--- src/rtl/dds_ctrl_pkg.sv ---
// dds_ctrl_pkg: shared types and constants for the DDS generation controller
package dds_ctrl_pkg;
    localparam int NUM_ACC = 3;
    typedef enum logic [2:0] {IDLE, LAUNCH, WAIT_START, RUN, GAP, RECOVER} state_t;
    localparam logic [1:0] TYPE_TONE = 2'd0;
    localparam logic [1:0] TYPE_LFM  = 2'd1;
    localparam logic [1:0] TYPE_PSK  = 2'd2;
    localparam logic [1:0] TYPE_RSVD = 2'd3;
    localparam logic [1:0] ERR_START_TIMEOUT = 2'd1;
    localparam logic [1:0] ERR_RSVD_TYPE     = 2'd2;
    localparam logic [1:0] ERR_ABORT         = 2'd3;
    // The reserved type selects no accumulator.
    function automatic logic [NUM_ACC-1:0] acc_sel(input logic [1:0] t);
        return {t == TYPE_PSK, t == TYPE_LFM, t == TYPE_TONE};
    endfunction
endpackage

--- src/rtl/dds_gen_controller_if.sv ---
// dds_gen_controller_if: host command handshake and status bundle
// master = host/config register file, slave = dds_gen_controller
interface dds_gen_controller_if;
    logic       CMD_VALID;
    logic       CMD_READY;
    logic [1:0] CMD_SIGNAL_TYPE;
    logic [7:0] CMD_REPEAT;
    logic       BUSY;
    logic       DONE;
    logic       ERR;
    logic [1:0] ERR_CODE;
    logic [7:0] PKT_CNT;
    modport master (
        output CMD_VALID, CMD_SIGNAL_TYPE, CMD_REPEAT,
        input  CMD_READY, BUSY, DONE, ERR, ERR_CODE, PKT_CNT
    );
    modport slave (
        input  CMD_VALID, CMD_SIGNAL_TYPE, CMD_REPEAT,
        output CMD_READY, BUSY, DONE, ERR, ERR_CODE, PKT_CNT
    );
endinterface

--- src/rtl/dds_watchdog_cnt.sv ---
// dds_watchdog_cnt: 32-bit saturating watchdog counter
// CLK/RESET; clr zeroes, en counts up to limit; hit is high on the cycle the limit is reached
module dds_watchdog_cnt (
    input  logic        CLK,
    input  logic        RESET,
    input  logic        clr,
    input  logic        en,
    input  logic [31:0] limit,
    output logic        hit
);
    logic [31:0] cnt;
    always_ff @(posedge CLK) begin
        if (RESET || clr) cnt <= '0;
        else if (en && cnt < limit) cnt <= cnt + 32'd1;
    end
    // cnt holds cycles already elapsed, so the current cycle is cnt+1
    assign hit = {1'b0, cnt} + 33'd1 >= {1'b0, limit};
endmodule

--- src/rtl/dds_gen_controller.sv ---
// dds_gen_controller: launches, repeats and supervises DDS accumulator packets
// host: command handshake + BUSY/DONE/ERR/ERR_CODE/PKT_CNT; ABORT, OUT_REG_READY in;
// SIGNAL_TYPE, ACC_START, ACC_RESET out; ACC_START_CALC/ACC_STOP_CALC flags in
module dds_gen_controller
    import dds_ctrl_pkg::*;
#(
    parameter int          START_TIMEOUT = 64,
    parameter logic [31:0] RUN_TIMEOUT   = 32'hFFFF_FFFF,
    parameter int          GAP_CYCLES    = 2
) (
    input  logic                 CLK,
    input  logic                 RESET,
    dds_gen_controller_if.slave  host,
    input  logic                 ABORT,
    input  logic                 OUT_REG_READY,
    output logic [1:0]           SIGNAL_TYPE,
    output logic [NUM_ACC-1:0]   ACC_START,
    output logic [NUM_ACC-1:0]   ACC_RESET,
    input  logic [NUM_ACC-1:0]   ACC_START_CALC,
    input  logic [NUM_ACC-1:0]   ACC_STOP_CALC
);
    state_t             st;
    logic [7:0]         rep;
    logic [8:0]         pkt;
    logic [7:0]         gap;
    logic [NUM_ACC-1:0] sel;
    logic               started;
    logic               stopped;
    logic               wd_hit;
    assign sel     = acc_sel(SIGNAL_TYPE);
    assign started = |(ACC_START_CALC & sel);
    assign stopped = |(ACC_STOP_CALC & sel);
    // 9-bit count so a 256-packet command still terminates while PKT_CNT wraps
    assign host.PKT_CNT = pkt[7:0];
    dds_watchdog_cnt u_wd (
        .CLK   (CLK),
        .RESET (RESET),
        .clr   (st == LAUNCH || (st == WAIT_START && started)),
        .en    (st == WAIT_START || st == RUN),
        .limit (st == RUN ? RUN_TIMEOUT : 32'(START_TIMEOUT)),
        .hit   (wd_hit)
    );
    always_ff @(posedge CLK) begin
        if (RESET) begin
            st             <= IDLE;
            SIGNAL_TYPE    <= TYPE_TONE;
            rep            <= '0;
            pkt            <= '0;
            gap            <= '0;
            ACC_START      <= '0;
            ACC_RESET      <= '0;
            host.CMD_READY <= 1'b1;
            host.BUSY      <= 1'b0;
            host.DONE      <= 1'b0;
            host.ERR       <= 1'b0;
            host.ERR_CODE  <= '0;
        end else begin
            ACC_START <= '0;
            ACC_RESET <= '0;
            host.DONE <= 1'b0;
            host.ERR  <= 1'b0;
            // RECOVER already resets the accumulator, so a held ABORT is not re-taken there
            if (ABORT && st != IDLE && st != RECOVER) begin
                st            <= RECOVER;
                ACC_RESET     <= sel;
                host.ERR      <= 1'b1;
                host.ERR_CODE <= ERR_ABORT;
            end else begin
                case (st)
                    IDLE: if (host.CMD_VALID) begin
                        SIGNAL_TYPE <= host.CMD_SIGNAL_TYPE;
                        rep         <= host.CMD_REPEAT;
                        pkt         <= '0;
                        if (host.CMD_SIGNAL_TYPE == TYPE_RSVD) begin
                            host.ERR      <= 1'b1;
                            host.ERR_CODE <= ERR_RSVD_TYPE;
                        end else begin
                            st             <= LAUNCH;
                            host.CMD_READY <= 1'b0;
                            host.BUSY      <= 1'b1;
                        end
                    end
                    LAUNCH: if (OUT_REG_READY) begin
                        ACC_START <= sel;
                        st        <= WAIT_START;
                    end
                    WAIT_START: if (started) begin
                        st <= RUN;
                    end else if (wd_hit) begin
                        st            <= RECOVER;
                        ACC_RESET     <= sel;
                        host.ERR      <= 1'b1;
                        host.ERR_CODE <= ERR_START_TIMEOUT;
                    end
                    RUN: if (stopped) begin
                        pkt <= pkt + 9'd1;
                        gap <= '0;
                        st  <= GAP;
                    end else if (wd_hit) begin
                        st            <= RECOVER;
                        ACC_RESET     <= sel;
                        host.ERR      <= 1'b1;
                        host.ERR_CODE <= ERR_START_TIMEOUT;
                    end
                    GAP: if (gap == 8'(GAP_CYCLES)) begin
                        if (pkt == {1'b0, rep} + 9'd1) begin
                            host.DONE      <= 1'b1;
                            host.CMD_READY <= 1'b1;
                            host.BUSY      <= 1'b0;
                            st             <= IDLE;
                        end else begin
                            st <= LAUNCH;
                        end
                    end else begin
                        gap <= gap + 8'd1;
                    end
                    RECOVER: begin
                        st             <= IDLE;
                        host.CMD_READY <= 1'b1;
                        host.BUSY      <= 1'b0;
                    end
                    default: st <= IDLE;
                endcase
            end
        end
    end
endmodule

--- src/flat_wrapper.sv ---
// flat-port wrapper written by rule: the top's interface ports become plain ports
module dds_gen_controller_flat import dds_ctrl_pkg::*;
#(
    parameter int          START_TIMEOUT = 64,
    parameter logic [31:0] RUN_TIMEOUT   = 32'hFFFF_FFFF,
    parameter int          GAP_CYCLES    = 2
)
  (CLK, RESET, ABORT, OUT_REG_READY, SIGNAL_TYPE, ACC_START, ACC_RESET, ACC_START_CALC, ACC_STOP_CALC, host_CMD_VALID, host_CMD_SIGNAL_TYPE, host_CMD_REPEAT, host_CMD_READY, host_BUSY, host_DONE, host_ERR, host_ERR_CODE, host_PKT_CNT);
  dds_gen_controller_if host_i ();
  input  logic CLK;
  input  logic RESET;
  input  logic ABORT;
  input  logic OUT_REG_READY;
  output logic [1:0] SIGNAL_TYPE;
  output logic [NUM_ACC-1:0] ACC_START;
  output logic [NUM_ACC-1:0] ACC_RESET;
  input  logic [NUM_ACC-1:0] ACC_START_CALC;
  input  logic [NUM_ACC-1:0] ACC_STOP_CALC;
  input wire logic [$bits(host_i.CMD_VALID)-1:0] host_CMD_VALID;
  input wire logic [$bits(host_i.CMD_SIGNAL_TYPE)-1:0] host_CMD_SIGNAL_TYPE;
  input wire logic [$bits(host_i.CMD_REPEAT)-1:0] host_CMD_REPEAT;
  output wire logic [$bits(host_i.CMD_READY)-1:0] host_CMD_READY;
  output wire logic [$bits(host_i.BUSY)-1:0] host_BUSY;
  output wire logic [$bits(host_i.DONE)-1:0] host_DONE;
  output wire logic [$bits(host_i.ERR)-1:0] host_ERR;
  output wire logic [$bits(host_i.ERR_CODE)-1:0] host_ERR_CODE;
  output wire logic [$bits(host_i.PKT_CNT)-1:0] host_PKT_CNT;
  assign host_i.CMD_VALID = host_CMD_VALID;
  assign host_i.CMD_SIGNAL_TYPE = host_CMD_SIGNAL_TYPE;
  assign host_i.CMD_REPEAT = host_CMD_REPEAT;
  assign host_CMD_READY = host_i.CMD_READY;
  assign host_BUSY = host_i.BUSY;
  assign host_DONE = host_i.DONE;
  assign host_ERR = host_i.ERR;
  assign host_ERR_CODE = host_i.ERR_CODE;
  assign host_PKT_CNT = host_i.PKT_CNT;
  dds_gen_controller #(.START_TIMEOUT(START_TIMEOUT), .RUN_TIMEOUT(RUN_TIMEOUT), .GAP_CYCLES(GAP_CYCLES)) u_core (.CLK(CLK), .RESET(RESET), .host(host_i), .ABORT(ABORT), .OUT_REG_READY(OUT_REG_READY), .SIGNAL_TYPE(SIGNAL_TYPE), .ACC_START(ACC_START), .ACC_RESET(ACC_RESET), .ACC_START_CALC(ACC_START_CALC), .ACC_STOP_CALC(ACC_STOP_CALC));
endmodule
--- config.mk ---
export PLATFORM = ihp-sg13g2
export DESIGN_NAME = dds_gen_controller_flat
export DESIGN_NICKNAME = d
export VERILOG_FILES = /design/src/rtl/dds_ctrl_pkg.sv /design/src/rtl/dds_gen_controller_if.sv /design/src/rtl/dds_watchdog_cnt.sv /design/src/rtl/dds_gen_controller.sv /design/src/flat_wrapper.sv
export SDC_FILE = /design/constraint.sdc
export NUM_CORES = 1
export LEC_CHECK = 0
export ABC_AREA = 1
export BUFFER_PORTS_ARGS = -buffer_cell sg13g2_buf_2
export CAP_MARGIN = 10
export CORE_MARGIN = 20
export CORE_UTILIZATION = 55
export CTS_CLUSTER_DIAMETER = 150
export DETAILED_ROUTE_END_ITERATION = 10
export MAX_ROUTING_LAYER = Metal4
export PLACE_DENSITY = 0.75
export SLEW_MARGIN = 30
export SYNTH_ARGS = -nofsm -noshare
export SYNTH_HDL_FRONTEND = slang
export SYNTH_HIERARCHICAL = 1
export SYNTH_SLANG_ARGS = --single-unit
--- constraint.sdc ---
create_clock -name CLK -period 3.93 [get_ports CLK]
set_input_delay 0.1965 -clock CLK [delete_from_list [all_inputs] [get_ports CLK]]
set_output_delay 0.1965 -clock CLK [all_outputs]
set_load 0.01 [all_outputs]
--- ihp-sg13g2_excerpts/config.mk ---
# From ihp-sg13g2/config.mk (excerpt)
# A value set with ?= is a default, which the design's own settings replace.
export DONT_USE_CELLS += \
sg13g2_lgcp_1 \
sg13g2_sighold \
sg13g2_slgcp_1 \
sg13g2_dfrbp_2
export CORE_MARGIN ?= 17.5
export PLACE_DENSITY ?= 0.65
export MIN_ROUTING_LAYER    ?= Metal2
export MAX_ROUTING_LAYER    ?= Metal5
--- ihp-sg13g2_excerpts/tech.lef ---
# From ihp-sg13g2/lef/sg13g2_tech.lef (excerpt)
LAYER Metal2
  TYPE ROUTING ;
  DIRECTION VERTICAL ;
  PITCH 0.48 ;
  WIDTH 0.20 ;
END Metal2
LAYER Metal3
  TYPE ROUTING ;
  DIRECTION HORIZONTAL ;
  PITCH 0.42 ;
  WIDTH 0.20 ;
END Metal3
LAYER Metal4
  TYPE ROUTING ;
  DIRECTION VERTICAL ;
  PITCH 0.48 ;
  WIDTH 0.20 ;
END Metal4
LAYER Metal5
  TYPE ROUTING ;
  DIRECTION HORIZONTAL ;
  PITCH 0.42 ;
  WIDTH 0.20 ;
END Metal5
# From ihp-sg13g2/lef/sg13g2_stdcell.lef (excerpt)
SITE CoreSite
  CLASS CORE ;
  SIZE 0.48 BY 3.78 ;
END CoreSite
--- ihp-sg13g2_excerpts/setRC.tcl ---
# From ihp-sg13g2/setRC.tcl (excerpt)
# Resistance in kohm and capacitance in pF, per um of wire. Final timing uses extracted values instead.
set_layer_rc -layer Metal2 -resistance 2.53519E-03 -capacitance 1.69121E-04
set_layer_rc -layer Metal3 -resistance 1.54329E-03 -capacitance 1.82832E-04
set_layer_rc -layer Metal4 -resistance 6.31424E-04 -capacitance 1.66454E-04
set_layer_rc -layer Metal5 -resistance 6.84051E-04 -capacitance 8.57431E-05
set_wire_rc -signal -resistance 2.07259E-03 -capacitance 1.73072E-04
set_wire_rc -clock -resistance 2.48603E-03 -capacitance 1.44812E-04
--- ihp-sg13g2_excerpts/cells.lib ---
/* Parts of the Liberty data used for synthesis and timing (excerpt, values as in the source).
   Cells: for some kinds of gate, the type with the most instances after synthesis (run 1). Some
   cells of the worst setup path after layout (run 1) are included. Some of that path's arcs have
   their delay table, in full. Further tables are examples, with their first few index points only.
   Everything else is left out. */
/* ihp-sg13g2/lib/sg13g2_stdcell_typ_1p20V_25C.lib */
library (sg13g2_stdcell_typ_1p20V_25C) {
  delay_model : table_lookup;
  capacitive_load_unit (1,pf);
  leakage_power_unit : "1pW";
  time_unit : "1ns";
  voltage_unit : "1V";
  nom_temperature : 25;
  nom_voltage : 1.2;
  operating_conditions (sg13g2_stdcell_typ_1p20V_25C) {
    process : 1;
    temperature : 25;
    voltage : 1.2;
  }
  power_lut_template (POWER_7x7ds1) {
    variable_1 : input_transition_time;
    variable_2 : total_output_net_capacitance;
  }
  lu_table_template (TIMING_DELAY_7x7ds1) {
    variable_1 : input_net_transition;
    variable_2 : total_output_net_capacitance;
  }
  cell (sg13g2_a21oi_1) {
    area : 9.072;
    cell_leakage_power : 114.477;
    pin (Y) {
      direction : "output";
      function : "!((A1*A2)+B1)";
      max_capacitance : 0.3;
      internal_power () {
        related_pin : "B1";
        rise_power (POWER_7x7ds1) {
          index_1 ("0.0186, 0.0966, 0.174");
          index_2 ("0.001, 0.0234, 0.039");
          values ( \
            "0.00220478, 0.00264468, 0.0026041", \
            "0.00214634, 0.00240001, 0.00244723", \
            "0.00229774, 0.00232475, 0.00238325" \
          );
        }
      }
    }
    pin (A1) {
      direction : "input";
      capacitance : 0.00301392;
    }
    pin (A2) {
      direction : "input";
      capacitance : 0.00304949;
    }
    pin (B1) {
      direction : "input";
      capacitance : 0.00287829;
    }
  }
  cell (sg13g2_inv_1) {
    area : 5.4432;
    cell_leakage_power : 63.0032;
    pin (Y) {
      direction : "output";
      function : "!(A)";
      max_capacitance : 0.3;
    }
    pin (A) {
      direction : "input";
      capacitance : 0.00286745;
    }
  }
  cell (sg13g2_inv_2) {
    area : 7.2576;
    pin (Y) {
      direction : "output";
      function : "!(A)";
      max_capacitance : 0.6;
      timing () {
        related_pin : "A";
        timing_sense : negative_unate;
        timing_type : combinational;
        cell_fall (TIMING_DELAY_7x7ds1) {
          index_1 ("0.0186, 0.0966, 0.174, 0.3294, 0.6408, 1.263, 2.5074");
          index_2 ("0.001, 0.0468, 0.078, 0.1296, 0.216, 0.36, 0.6");
          values ( \
            "0.0173028, 0.0716669, 0.106156, 0.163123, 0.258475, 0.417396, 0.68226", \
            "0.0342181, 0.117249, 0.15504, 0.213225, 0.308645, 0.46743, 0.732307", \
            "0.0429622, 0.15119, 0.195612, 0.259395, 0.357625, 0.516723, 0.781222", \
            "0.0539328, 0.201876, 0.259013, 0.336465, 0.4471, 0.613105, 0.878538", \
            "0.0687964, 0.27678, 0.354385, 0.456963, 0.594909, 0.787725, 1.07158", \
            "0.0883517, 0.380479, 0.491683, 0.632519, 0.819937, 1.06572, 1.40555", \
            "0.113438, 0.515765, 0.676644, 0.88139, 1.14059, 1.48104, 1.92428" \
          );
        }
      }
    }
    pin (A) {
      direction : "input";
      capacitance : 0.00567488;
    }
  }
  cell (sg13g2_nand2_1) {
    area : 7.2576;
    cell_leakage_power : 81.2456;
    pin (Y) {
      direction : "output";
      function : "!(A*B)";
      max_capacitance : 0.3;
      internal_power () {
        related_pin : "B";
        rise_power (POWER_7x7ds1) {
          index_1 ("0.0186, 0.0966");
          index_2 ("0.001, 0.0234");
          values ( \
            "0.00191815, 0.00206323", \
            "0.00176814, 0.00192937" \
          );
        }
      }
    }
    pin (A) {
      direction : "input";
      capacitance : 0.00288593;
    }
    pin (B) {
      direction : "input";
      capacitance : 0.00297812;
    }
  }
  cell (sg13g2_nand3_1) {
    area : 9.072;
    pin (Y) {
      direction : "output";
      function : "!(A*B*C)";
      max_capacitance : 0.3;
      timing () {
        related_pin : "A";
        timing_sense : negative_unate;
        timing_type : combinational;
        cell_fall (TIMING_DELAY_7x7ds1) {
          index_1 ("0.0186, 0.0966, 0.174, 0.3294, 0.6408, 1.263, 2.5074");
          index_2 ("0.001, 0.0234, 0.039, 0.0648, 0.108, 0.18, 0.3");
          values ( \
            "0.0439296, 0.180243, 0.273306, 0.426913, 0.684112, 1.11264, 1.82685", \
            "0.0694206, 0.217081, 0.310674, 0.464647, 0.722055, 1.15111, 1.86538", \
            "0.0856332, 0.252329, 0.347774, 0.502035, 0.759518, 1.18809, 1.90242", \
            "0.108146, 0.311207, 0.416124, 0.575859, 0.834069, 1.2623, 1.97746", \
            "0.140848, 0.401689, 0.527262, 0.708536, 0.98259, 1.41476, 2.12781", \
            "0.187646, 0.531913, 0.692326, 0.915855, 1.23504, 1.70455, 2.43509", \
            "0.254861, 0.712685, 0.926169, 1.21319, 1.61689, 2.17871, 2.99382" \
          );
        }
      }
    }
    pin (A) {
      direction : "input";
      capacitance : 0.00287977;
    }
    pin (B) {
      direction : "input";
      capacitance : 0.00300949;
    }
    pin (C) {
      direction : "input";
      capacitance : 0.00297917;
    }
  }
  cell (sg13g2_nor2_1) {
    area : 7.2576;
    cell_leakage_power : 82.9235;
    pin (Y) {
      direction : "output";
      function : "!(A+B)";
      max_capacitance : 0.3;
    }
    pin (A) {
      direction : "input";
      capacitance : 0.00304068;
    }
    pin (B) {
      direction : "input";
      capacitance : 0.00291906;
    }
  }
  cell (sg13g2_nor3_2) {
    area : 16.3296;
    pin (Y) {
      direction : "output";
      function : "!(A+B+C)";
      max_capacitance : 0.6;
      timing () {
        related_pin : "C";
        timing_sense : negative_unate;
        timing_type : combinational;
        cell_rise (TIMING_DELAY_7x7ds1) {
          index_1 ("0.0186, 0.0966, 0.174, 0.3294, 0.6408, 1.263, 2.5074");
          index_2 ("0.001, 0.0468, 0.078, 0.1296, 0.216, 0.36, 0.6");
          values ( \
            "0.0462979, 0.253526, 0.390759, 0.617562, 0.997037, 1.62928, 2.68308", \
            "0.0695274, 0.282839, 0.420789, 0.648393, 1.02916, 1.66096, 2.71514", \
            "0.0837911, 0.313448, 0.451341, 0.678827, 1.05892, 1.69223, 2.74592", \
            "0.103388, 0.372808, 0.514885, 0.74282, 1.1224, 1.75539, 2.80949", \
            "0.131708, 0.469908, 0.631673, 0.872589, 1.25616, 1.88833, 2.94145", \
            "0.171893, 0.606864, 0.806901, 1.08925, 1.50625, 2.1514, 3.20189", \
            "0.229713, 0.794729, 1.05377, 1.40776, 1.91268, 2.63493, 3.73142" \
          );
        }
      }
    }
    pin (A) {
      direction : "input";
      capacitance : 0.00575969;
    }
    pin (B) {
      direction : "input";
      capacitance : 0.0057518;
    }
    pin (C) {
      direction : "input";
      capacitance : 0.00557185;
    }
  }
  cell (sg13g2_o21ai_1) {
    area : 9.072;
    cell_leakage_power : 126.64;
    pin (Y) {
      direction : "output";
      function : "!((A1+A2)*B1)";
      max_capacitance : 0.3;
    }
    pin (A1) {
      direction : "input";
      capacitance : 0.00337155;
    }
    pin (A2) {
      direction : "input";
      capacitance : 0.0033406;
    }
    pin (B1) {
      direction : "input";
      capacitance : 0.00320963;
    }
  }
}
==> Use of the excerpt's cells after synthesis (run 1) <==
{ "synth_cell_usage": {"columns": ["cell_type", "count", "total_area_um2"], "rows": [
  ["nand2_1", 140, 1016.1],
  ["inv_1", 112, 609.6],
  ["nor2_1", 83, 602.4],
  ["a21oi_1", 75, 680.4],
  ["o21ai_1", 75, 680.4],
  ["nand3_1", 30, 272.2],
  ["nor3_2", 12, 196.0],
  ["inv_2", 7, 50.8],
  ["types not in the excerpt (25)", 266, 5679.8],
  ["total", 800, 9787.6]
]} }

==> Slew, load and delay along the final worst setup path (run 1) <==
Extracted parasitics: loads include the wires, and delays are computed at the effective capacitance, not at the whole load.
{ "layout_path_start": {"path_kind": "register to register", "launch_clock_arrival_ns": 0.3307} }
{ "layout_arcs": {"columns": ["cell_type", "arc", "edges", "input_wire_delay_ns", "in_slew_ns", "fanout", "output_load_pF", "cell_delay_ns"], "rows": [
  ["dfrbpq_1", "CLK -> Q", "rise -> rise", 0.0000, 0.0347, 5, 0.0245, 0.2322],
  ["nand3_1", "C -> Y", "rise -> fall", 0.0003, 0.1052, 2, 0.0132, 0.1617],
  ["nor3_2", "C -> Y", "fall -> rise", 0.0002, 0.1338, 4, 0.0176, 0.1564],
  ["nand4_1", "A -> Y", "rise -> fall", 0.0001, 0.1520, 4, 0.0171, 0.2382],
  ["nor3_2", "C -> Y", "fall -> rise", 0.0001, 0.2259, 2, 0.0100, 0.1381],
  ["nand4_1", "A -> Y", "rise -> fall", 0.0001, 0.1231, 3, 0.0177, 0.2323],
  ["nor3_2", "C -> Y", "fall -> rise", 0.0002, 0.2280, 4, 0.0181, 0.1812],
  ["nand3_1", "A -> Y", "rise -> fall", 0.0002, 0.1672, 4, 0.0212, 0.2329],
  ["nor2_2", "B -> Y", "fall -> rise", 0.0002, 0.2115, 4, 0.0175, 0.1437],
  ["nand3_1", "A -> Y", "rise -> fall", 0.0003, 0.1202, 2, 0.0127, 0.1542],
  ["nand2_2", "B -> Y", "fall -> rise", 0.0001, 0.1352, 2, 0.0104, 0.0747],
  ["inv_2", "A -> Y", "rise -> fall", 0.0001, 0.0539, 2, 0.0085, 0.0360],
  ["[8 not listed]", null, null, null, null, null, null, null],
  ["nand2_2", "A -> Y", "fall -> rise", 0.0001, 0.0399, 1, 0.0070, 0.0351],
  ["nand2_2", "A -> Y", "rise -> fall", 0.0001, 0.0371, 1, 0.0111, 0.0560],
  ["nand2_2", "B -> Y", "fall -> rise", 0.0002, 0.0527, 1, 0.0085, 0.0472],
  ["nand2_2", "A -> Y", "rise -> fall", 0.0001, 0.0360, 1, 0.0045, 0.0406],
  ["inv_1", "A -> Y", "fall -> rise", 0.0000, 0.0326, 4, 0.0167, 0.0719],
  ["nor2_1", "A -> Y", "rise -> fall", 0.0001, 0.0756, 2, 0.0097, 0.0701],
  ["a21oi_1", "A2 -> Y", "fall -> rise", 0.0001, 0.0491, 2, 0.0109, 0.1248],
  ["o21ai_1", "B1 -> Y", "rise -> fall", 0.0002, 0.1140, 3, 0.0124, 0.1139],
  ["nor2b_1", "A -> Y", "fall -> rise", 0.0001, 0.0949, 3, 0.0185, 0.1709],
  ["inv_1", "A -> Y", "rise -> fall", 0.0005, 0.1730, 1, 0.0047, 0.0669],
  ["o21ai_1", "B1 -> Y", "fall -> rise", 0.0000, 0.0462, 1, 0.0071, 0.0577],
  ["a21oi_1", "A1 -> Y", "rise -> fall", 0.0001, 0.1044, 1, 0.0036, 0.0832]
]} }
{ "layout_path_end": {"arrival_ns": 3.7044, "t_required_ns": 4.1367, "setup_slack_ns": 0.4323} }

==> metrics.csv, run 1 <==
metric,value,unit
area_growth_syn_to_layout,13.8,%
grt_setup_unrepaired,no,
ys_warn_count,5,
viasPerCell,5.64,
violations,max-fanout violations,
drt_iter0_markers,218,
min_period,3.50,ns
fin_crit_sh,89.0,%
tightest_slew,0.240,ns
start_kind,flop,
crit_required,4.14,ns
path_clk_slew,0.03,ns
netlist_instances,800,
yosysTopAreaCell,dfrbpq_1,
outcome,finished with violations,
rr_startpoint,u_core/u_wd/cnt[2]$_SDFFE_PP0P_,
clock_latency,0.33,ns
htreeDepth,4,
fmax,286,MHz
track_usage,11.3,%
tns,0,ns
initial_core_util,57.3,%
grt_pass1_wl,29.7,mm
clk_path_buf_depth,2,
die_w,173,microns
path_delay_family,simple AND/OR/NAND/NOR gates,
synth.cell_area,0.00979,sq mm
ys_seq_elements,74,
rows,34,
ctsResizeCount,0,
synth_area_leaders,"dfrbpq_1 37%, nand2_1 10%, a21oi_1 7.0%",
place_congestion,0.635,
min_path_type,input port to flop,
die_y,173,microns
regArea,0.00363,sq mm
r2r_end,u_core/host.ERR_CODE[1]$_SDFFE_PP0P_,
peakVddDrop,0.00516,V
ys_seq_area_share,37.0,%
synth_top_area_share,37.0,%
drt-total-wl,17.6,mm
crit_type,flop to flop,
rrSetupSlack,0.43,ns
min-delay-start,host_CMD_REPEAT[5],
detail_route.wl_per_cell,18.7,microns
grt_max_degree,17,
ios,43,
clock_sinks,74,
hold_viol,0,
grt_pass1_vias,5097,
final_util,65.2,%
cap_violations,0,
worstHoldPathCells,3,
via_count,5334,
core,0.0171,sq mm
clock-root-buffer,buf_4,
drv_fanout,1,
drv_slew,0,
hold_buffers,0,
cp_max_fo,5,
antenna_left,0,
syn_area_per_cell,12.2,sq um
n_antenna_cell,0,
multi_input_area,0.00519,sq mm
die_area,0.0301,sq mm
num-nets-final,963,
layoutNonFillerInstCount,946,
critPathArrivalTime,3.70,ns
maxSlewHeadroom,90.4,%
finClkSkew,0.00514,ns
dp_cells,923,
fill_cells,930,
dp_hpwl,14.2,mm
slowest_stage,nand4_1,
numCtsBuffers,17,
path_common_cell,nand2_2,
tapCellCount,0,
yosysUniqueCellTypes,33,
port_buffers,42,
grt_overflow_total,0,
reg2reg_depth,31,
antenna_found_initial,0,
p_leak,416,nW
cp.depth,31,
stdcell_area,0.0111,sq mm
cpPeakStageDelay,0.24,ns
cts_tree,done,
power,3.37,mW
postCtsSetupBuffers,0,
min_to,u_core/rep[5]$_SDFFE_PP0P_,
path_buf_inv,3,
dpl_cell_area,0.0107,sq mm
drc,0,
drive_gt1_share,13.7,%
crit_path_end_kind,flop,
setup_viol,0,
p_per_area,303,mW/mm^2
first_pass_iters,4,
-- synth_stat cells, drive strengths merged --
master and n:
xnor2 11, nand4 15, dfrbpq 74, a21oi 78, inv 123, o21ai 75
nand3b 4, a22oi 28, nand3 30, nor2b 13, buf 28, tiehi 2
nand2b 9, nand2 162, a221oi 3, and3 3, and2 7, xor2 4
nor3 28, nor2 100, a21o 2, nor4 1
-- worst min-delay path, cell delays in order --
cell and delay, ns:
buf_2 0.06, inv_1 0.03, a21oi_1 0.05
-- report_power, final --
group	switching (mW)	internal [mW]	total, mW
Combinational	0.907	0.528	1.43
Clock	0.214	0.311	0.526
Sequential	0.133	1.28	1.41
-- cell type report --
class	instances	share of cell area, %
Clock buffer	17	3.52
Clock inverter	6	0.293
Inverter	123	6.32
Multi-Input combinational cell	573	46.6
Sequential cell	74	32.6
Tie cell	76	4.95
Timing Repair Buffer	77	5.72
-- flip-flops by register name, indices dropped and copies added (netlist names) --
name / cells
u_core/u_wd/cnt: 32
u_core/pkt: 9
u_core/host.BUSY: 1
u_core/host.ERR_CODE: 2
u_core/host.DONE: 1
u_core/ACC_START: 3
u_core/rep: 8
u_core/SIGNAL_TYPE: 2
u_core/ACC_RESET: 3
u_core/st: 3
u_core/host.ERR: 1
u_core/host.CMD_READY: 1
u_core/gap: 8
-- metrics by stage --
| stage | setup slack, ns | hold WS (ns) |
|---|---|---|
| global route | 0.00764 | 0.00766 |
| global placement | 0.647 | 0.277 |
| CTS | 0.426 | 0.0156 |
| finish | 0.432 | 0.0378 |
| floorplan | 0.539 | 0.255 |
| detailed placement | 0.471 | 0.292 |
-- logic make-up after synthesis --
logic type / count (synthesis) / synth area share, %
AO/OA/AOI/OAI: 186 / 18.2
XOR/XNOR: 15 / 2.22
buffers and inverters: 151 / 9.75
flip-flops: 74 / 37.0
other: 2 / 0.148
AND/OR/NAND/NOR: 372 / 32.7
-- worst max path at each step --
stage | from | end | slack (ns)
finish | u_core/u_wd/cnt[2]$_SDFFE_PP0P_ | u_core/host.ERR_CODE[1]$_SDFFE_PP0P_ | 0.43
global route | u_core/u_wd/cnt[2]$_SDFFE_PP0P_ | u_core/host.ERR_CODE[1]$_SDFFE_PP0P_ | 0.008
CTS | u_core/u_wd/cnt[2]$_SDFFE_PP0P_ | u_core/host.ERR_CODE[1]$_SDFFE_PP0P_ | 0.43
detailed placement | u_core/u_wd/cnt[2]$_SDFFE_PP0P_ | u_core/host.ERR_CODE[1]$_SDFFE_PP0P_ | 0.47
global placement | u_core/u_wd/cnt[2]$_SDFFE_PP0P_ | u_core/host.ERR_CODE[1]$_SDFFE_PP0P_ | 0.65
floorplan | u_core/st[1]$_SDFFE_PP0P_ | u_core/host.ERR_CODE[1]$_SDFFE_PP0P_ | 0.54
-- placed cells by master, fill, tap and decap left out, types with 3 or more instances in the layout --
master    Yosys  final
and3_1        3      3
inv_1       112    118
inv_2         7      7
xor2_1        4      4
dfrbpq_1     74     74
xnor2_1      11     11
nor2b_1      11     11
a21oi_1      75     75
tiehi         2     76
nor2_2       17     17
nand2_2      22     22
inv_4         4      4
a221oi_1      3      3
nand2_1     140    140
nand4_1      15     15
a21oi_2       3      3
buf_2         0     43
nor3_2       12     12
buf_8         2     16
o21ai_1      75     75
a22oi_1      28     28
and2_1        5      5
nand3b_1      4      4
nand2b_1      8      8
buf_1        24     34
nor3_1       16     16
nand3_1      30     30
nor2_1       83     83
-- layer usage --
layer	track usage (%)	vias to the layer above	wire length, microns
Metal1	-	2871	-
Metal2	21.3	2327	9490
Metal3	12.2	136	7430
Metal4	0	0	722
Metal5	-	-	0
No activity file was read; power rests on OpenSTA's default activity.
==> run 2: changes to the inputs <==
Settings changed: PLACE_DENSITY 0.75 to 0.78.
Clock period 3.93 ns to 3.1 ns, I/O delays scaled along.
==> metrics.csv, run 2 (synthesized netlist as in run 1, its figures left out) <==
metric,value,unit
grt_overflow_total,0,
die_area,0.0301,sq mm
reg2reg_depth,25,
clk_path_buf_depth,2,
largest_register_ff_count,32,
whs,0.0205,ns
drv_slew,0,
min_path_type,input port to flop,
grt_util_metal2,21.9,%
final_common_cell,nand2_1,
rr_startpoint,u_core/u_wd/cnt[1]$_SDFFE_PP0P_,
critPathArrivalTime,3.41,ns
grt_pass1_vias,5272,
clock_sinks,74,
clock-root-buffer,buf_4,
grt_max_degree,17,
numCtsBuffers,17,
most-common-layout-cells,"129 x nand2_1, 115 x inv_1, 79 x buf_1, 78 x nor2_1, 76 x tiehi",
initial_core_util,57.3,%
layoutNonFillerInstCount,994,
fmax,313,MHz
tightest_slew,0.350,ns
fill_cells,904,
finClkSkew,0.00645,ns
grt_pass1_wl,30.5,mm
track_usage,11.6,%
crit_type,flop to flop,
dp_hpwl,14.5,mm
antenna_found_initial,0,
hold_viol,0,
cts_tree,done,
r2r_end,u_core/ACC_RESET[2]$_SDFF_PP0_,
slowest_stage,dfrbpq_2,
peakVddDrop,0.00873,V
port_buffers,42,
violations,"max-fanout violations, negative setup slack",
clock_latency,0.34,ns
num-nets-final,1002,
path_clk_slew,0.03,ns
top_regs,"u_core/u_wd/cnt: 32 flops, u_core/pkt: 9 flops",
drive_gt1_share,16.5,%
fin_ws,-0.0961,ns
grt_setup_unrepaired,yes,
drt_iter0_markers,384,
area_growth_syn_to_layout,18.9,%
top_register,u_core/u_wd/cnt,
dp_cells,930,
start_kind,flop,
drt-total-wl,19.1,mm
path_buf_inv,2,
min-delay-start,host_CMD_SIGNAL_TYPE[1],
place_congestion,0.665,
crit_path_end_kind,flop,
n_antenna_cell,0,
viasPerCell,5.72,
rrSetupSlack,-0.1,ns
via_count,5690,
top_usage_layer,Metal2,
first_pass_iters,5,
p_per_area,392,mW/mm^2
fin_crit_sh,103,%
globalRoutemetal4Util,0.0597,%
min_to,u_core/SIGNAL_TYPE[1]$_SDFFE_PP0P_,
htreeDepth,4,
path_delay_family,simple AND/OR/NAND/NOR gates,
tapCellCount,0,
min_period,3.20,ns
drc,0,
rows,34,
cap_violations,0,
setup_viol,5,
drv_fanout,1,
detail_route.wl_per_cell,19.2,microns
cpPeakStageDelay,0.21,ns
core,0.0171,sq mm
worstHoldPathCells,3,
ios,43,
outcome,finished with violations,
antenna_left,0,
post-place-ws,-0.0340,ns
use_metal3,12.6,%
die_y,173,microns
cp_max_fo,5,
crit_required,3.32,ns
p_leak,390,nW
maxSlewHeadroom,86.0,%
die_w,173,microns
==> run 2: layout make-up <==
cell class | instances | area [sq um] | area share, %
repair buffers | 116 | 945 | 8.13
clock inverters | 6 | 32.7 | 0.281
inverters | 123 | 713 | 6.13
multi-input cells | 573 | 5300 | 45.6
tie cells | 76 | 552 | 4.74
flip-flops and latches | 74 | 3630 | 31.2
clock buffers | 26 | 457 | 3.93
==> run 2: worst max-delay path by stage <==
stage,slack [ns],cells after the start,to,startpoint
after global routing,-0.35,25,u_core/ACC_RESET[0]$_SDFF_PP0_,u_core/u_wd/cnt[1]$_SDFFE_PP0P_
after CTS,0.02,26,u_core/host.ERR_CODE[1]$_SDFFE_PP0P_,u_core/u_wd/cnt[1]$_SDFFE_PP0P_
after detailed placement,-0.03,26,u_core/host.ERR_CODE[1]$_SDFFE_PP0P_,u_core/u_wd/cnt[1]$_SDFFE_PP0P_
after floorplan,-0.21,41,u_core/host.ERR_CODE[1]$_SDFFE_PP0P_,u_core/st[1]$_SDFFE_PP0P_
final,-0.1,25,u_core/ACC_RESET[2]$_SDFF_PP0_,u_core/u_wd/cnt[1]$_SDFFE_PP0P_
after global placement,0.18,31,u_core/host.ERR_CODE[1]$_SDFFE_PP0P_,u_core/u_wd/cnt[2]$_SDFFE_PP0P_
==> run 2: power breakdown <==
group,internal [mW],switching (mW)
Sequential,1.62,0.174
Combinational,0.775,1.27
Clock,0.427,0.285
==> run 2: repair_timing <==
item,CTS,global route
hold buffers,2,0
pin swaps,1,20
hold endpoints to repair,2,0
resized for setup,0,29
endpoints found under the setup margin,4,9
setup buffers,3,27
==> run 2: per-stage QoR <==
stage	cell area (sq um)	TNS (ns)	power (mW)	util, %
global route	11600	-2.17	4.88	68.1
global placement	10800	0	3.58	63.1
finish	11600	-0.370	4.56	68.1
CTS	11300	0	4.38	66.3
detailed placement	10800	-0.0340	3.65	63.1
floorplan	10300	-0.657	3.23	-
==> run 2: tightest hold or removal path, cell delays in order <==
cell     delay [ns]
buf_2          0.07
nand2_1        0.04
a21oi_1        0.05
==> run 2: layer usage <==
metal	vias up	share of wire [%]	routed length, microns
Metal5	-	0	0
Metal4	0	6.5	1240
Metal3	222	41	7880
Metal1	2962	-	-
Metal2	2506	52	9960
==> run 3: changes to the inputs <==
Settings changed: CORE_ASPECT_RATIO from default to 0.75.
==> metrics.csv, run 3 (synthesized netlist as in run 1, its figures left out) <==
metric,value,unit
antenna_left,0,
clock_sinks,74,
p_per_area,412,mW/mm^2
grt_pass1_wl,32.6,mm
tapCellCount,0,
num-nets-final,1012,
internal_power,3.18,mW
outcome,finished with violations,
clock_latency,0.29,ns
fin_crit_sh,99.7,%
track_usage,12.6,%
maxSlewHeadroom,90.8,%
path_buf_inv,10,
tightest_slew,0.231,ns
dp_hpwl,15.3,mm
grt_overflow_total,0,
grt_pass1_vias,5421,
hold_viol,0,
drt-total-wl,20.6,mm
area_growth_syn_to_layout,23.0,%
crit_required,3.26,ns
drv_slew,0,
detail_route.wl_per_cell,20.5,microns
core,0.0168,sq mm
path_delay_family,simple AND/OR/NAND/NOR gates,
final_util,71.5,%
drt_iter0_markers,478,
first_pass_iters,5,
die_y,156,microns
swShare,36.0,%
grt_max_degree,17,
rows,29,
place_congestion,0.567,
cpPeakStageDelay,0.20,ns
initial_core_util,58.1,%
min_period,3.09,ns
most-common-layout-cells,"137 x nand2_1, 115 x inv_1, 87 x buf_1, 80 x nor2_1, 76 x tiehi",
violations,max-fanout violations,
ios,43,
clkPwrFrac,23.1,%
critPathArrivalTime,3.25,ns
viasPerCell,5.77,
cp_max_fo,4,
die_w,194,microns
top_register,u_core/u_wd/cnt,
start_kind,flop,
clk_path_buf_depth,2,
drc,0,
drive_gt1_share,16.0,%
stdcell_area,0.0120,sq mm
fmax,323,MHz
n_antenna_cell,0,
crit_type,flop to flop,
largest_register_ff_count,32,
switchingPower,1.79,mW
path_common_cell,nand2_2,
peakVddDrop,0.00550,V
path_clk_slew,0.03,ns
top_regs,"u_core/u_wd/cnt: 32 flops, u_core/pkt: 9 flops",
finClkSkew,0.00451,ns
p_comb_share,40.6,%
numCtsBuffers,17,
drv_fanout,1,
slowest_stage,dfrbpq_2,
htreeDepth,4,
crit_path_end_kind,flop,
seq_power_share,36.4,%
clock-root-buffer,buf_8,
cts_tree,done,
antenna_found_initial,0,
setup_viol,0,
min_path_type,input port to flop,
via_count,5792,
dpl_cell_area,0.0108,sq mm
port_buffers,42,
p_leak,370,nW
cap_violations,0,
grt_setup_unrepaired,yes,
die_area,0.0302,sq mm
fill_cells,826,
final_common_cell,nand2_1,
run 3: cell count changes in the layout (fill, tap and decap cells not counted), sizes merged:
cell	delta
dlygate4sd3	-2
buf	+11
run 3: layout make-up:
class | instances | area, sq um | share of cell area (%)
clock buffers | 25 | 807 | 6.70
clock inverters | 6 | 32.7 | 0.271
inverters | 123 | 713 | 5.92
multi-input cells | 573 | 5290 | 43.9
flip-flops and latches | 74 | 3630 | 30.2
tie cells | 76 | 552 | 4.58
repair buffers | 126 | 1020 | 8.47
run 3: per-stage QoR:
| step | power [mW] | hold WS, ns | std cells | TNS [ns] | setup WS, ns |
|---|---|---|---|---|---|
| 3_3_place_gp | 3.58 | 0.279 | 929 | 0 | 0.00575 |
| 5_1_grt | 5.29 | 0.00386 | 1003 | -1.66 | -0.262 |
| 2_1_floorplan | 3.23 | 0.214 | 874 | -0.657 | -0.210 |
| 6_report | 4.97 | 0.0316 | 1003 | 0 | 0.00847 |
| 3_5_place_dp | 3.65 | 0.287 | 929 | -0.350 | -0.149 |
| 4_1_cts | 4.82 | 0.00593 | 981 | 0 | 0.00179 |
run 3: worst paths after layout:
kind	start	endpoint	slack [ns]	depth (start not counted)
worst max register to register	u_core/u_wd/cnt[2]$_SDFFE_PP0P_	u_core/host.ERR_CODE[1]$_SDFFE_PP0P_	0.008	37
worst min-delay path	host_CMD_REPEAT[5]	u_core/rep[5]$_SDFFE_PP0P_	0.03	3
worst min register to register	u_core/gap[2]$_SDFFE_PP0P_	u_core/gap[2]$_SDFFE_PP0P_	0.29	2
worst max-delay path	u_core/u_wd/cnt[2]$_SDFFE_PP0P_	u_core/host.ERR_CODE[1]$_SDFFE_PP0P_	0.008	37
run 3: worst min-delay path, delay by kind of cell:
family                 cells  cell delay, ns
AOI/OAI and AO/OA          1            0.05
buffers and inverters      2            0.09
run 3: power by group through the flow:
| stage | registers [mW] | clock network (mW) | logic [mW] |
|---|---|---|---|
| 4_1_cts | 1.80 | 1.16 | 1.86 |
| 6_report | 1.81 | 1.15 | 2.01 |
| 3_3_place_gp | 1.80 | 0 | 1.78 |
| 5_1_grt | 1.83 | 1.21 | 2.25 |
| 3_5_place_dp | 1.81 | 0 | 1.84 |
| 2_1_floorplan | 1.75 | 0 | 1.48 |
run 3: timing repair:
item,CTS,global route
setup buffers,21,24
endpoints found under the setup margin,7,8
pin swaps,8,27
resized for setup,3,19
hold buffers,0,0
run 3: layer usage:
| layer | up-vias | track usage [%] | routed length, microns |
|---|---|---|---|
| Metal5 | - | - | 0 |
| Metal4 | 0 | 0.311 | 1190 |
| Metal3 | 248 | 14.0 | 8660 |
| Metal2 | 2565 | 23.0 | 10700 |
| Metal1 | 2979 | - | - |
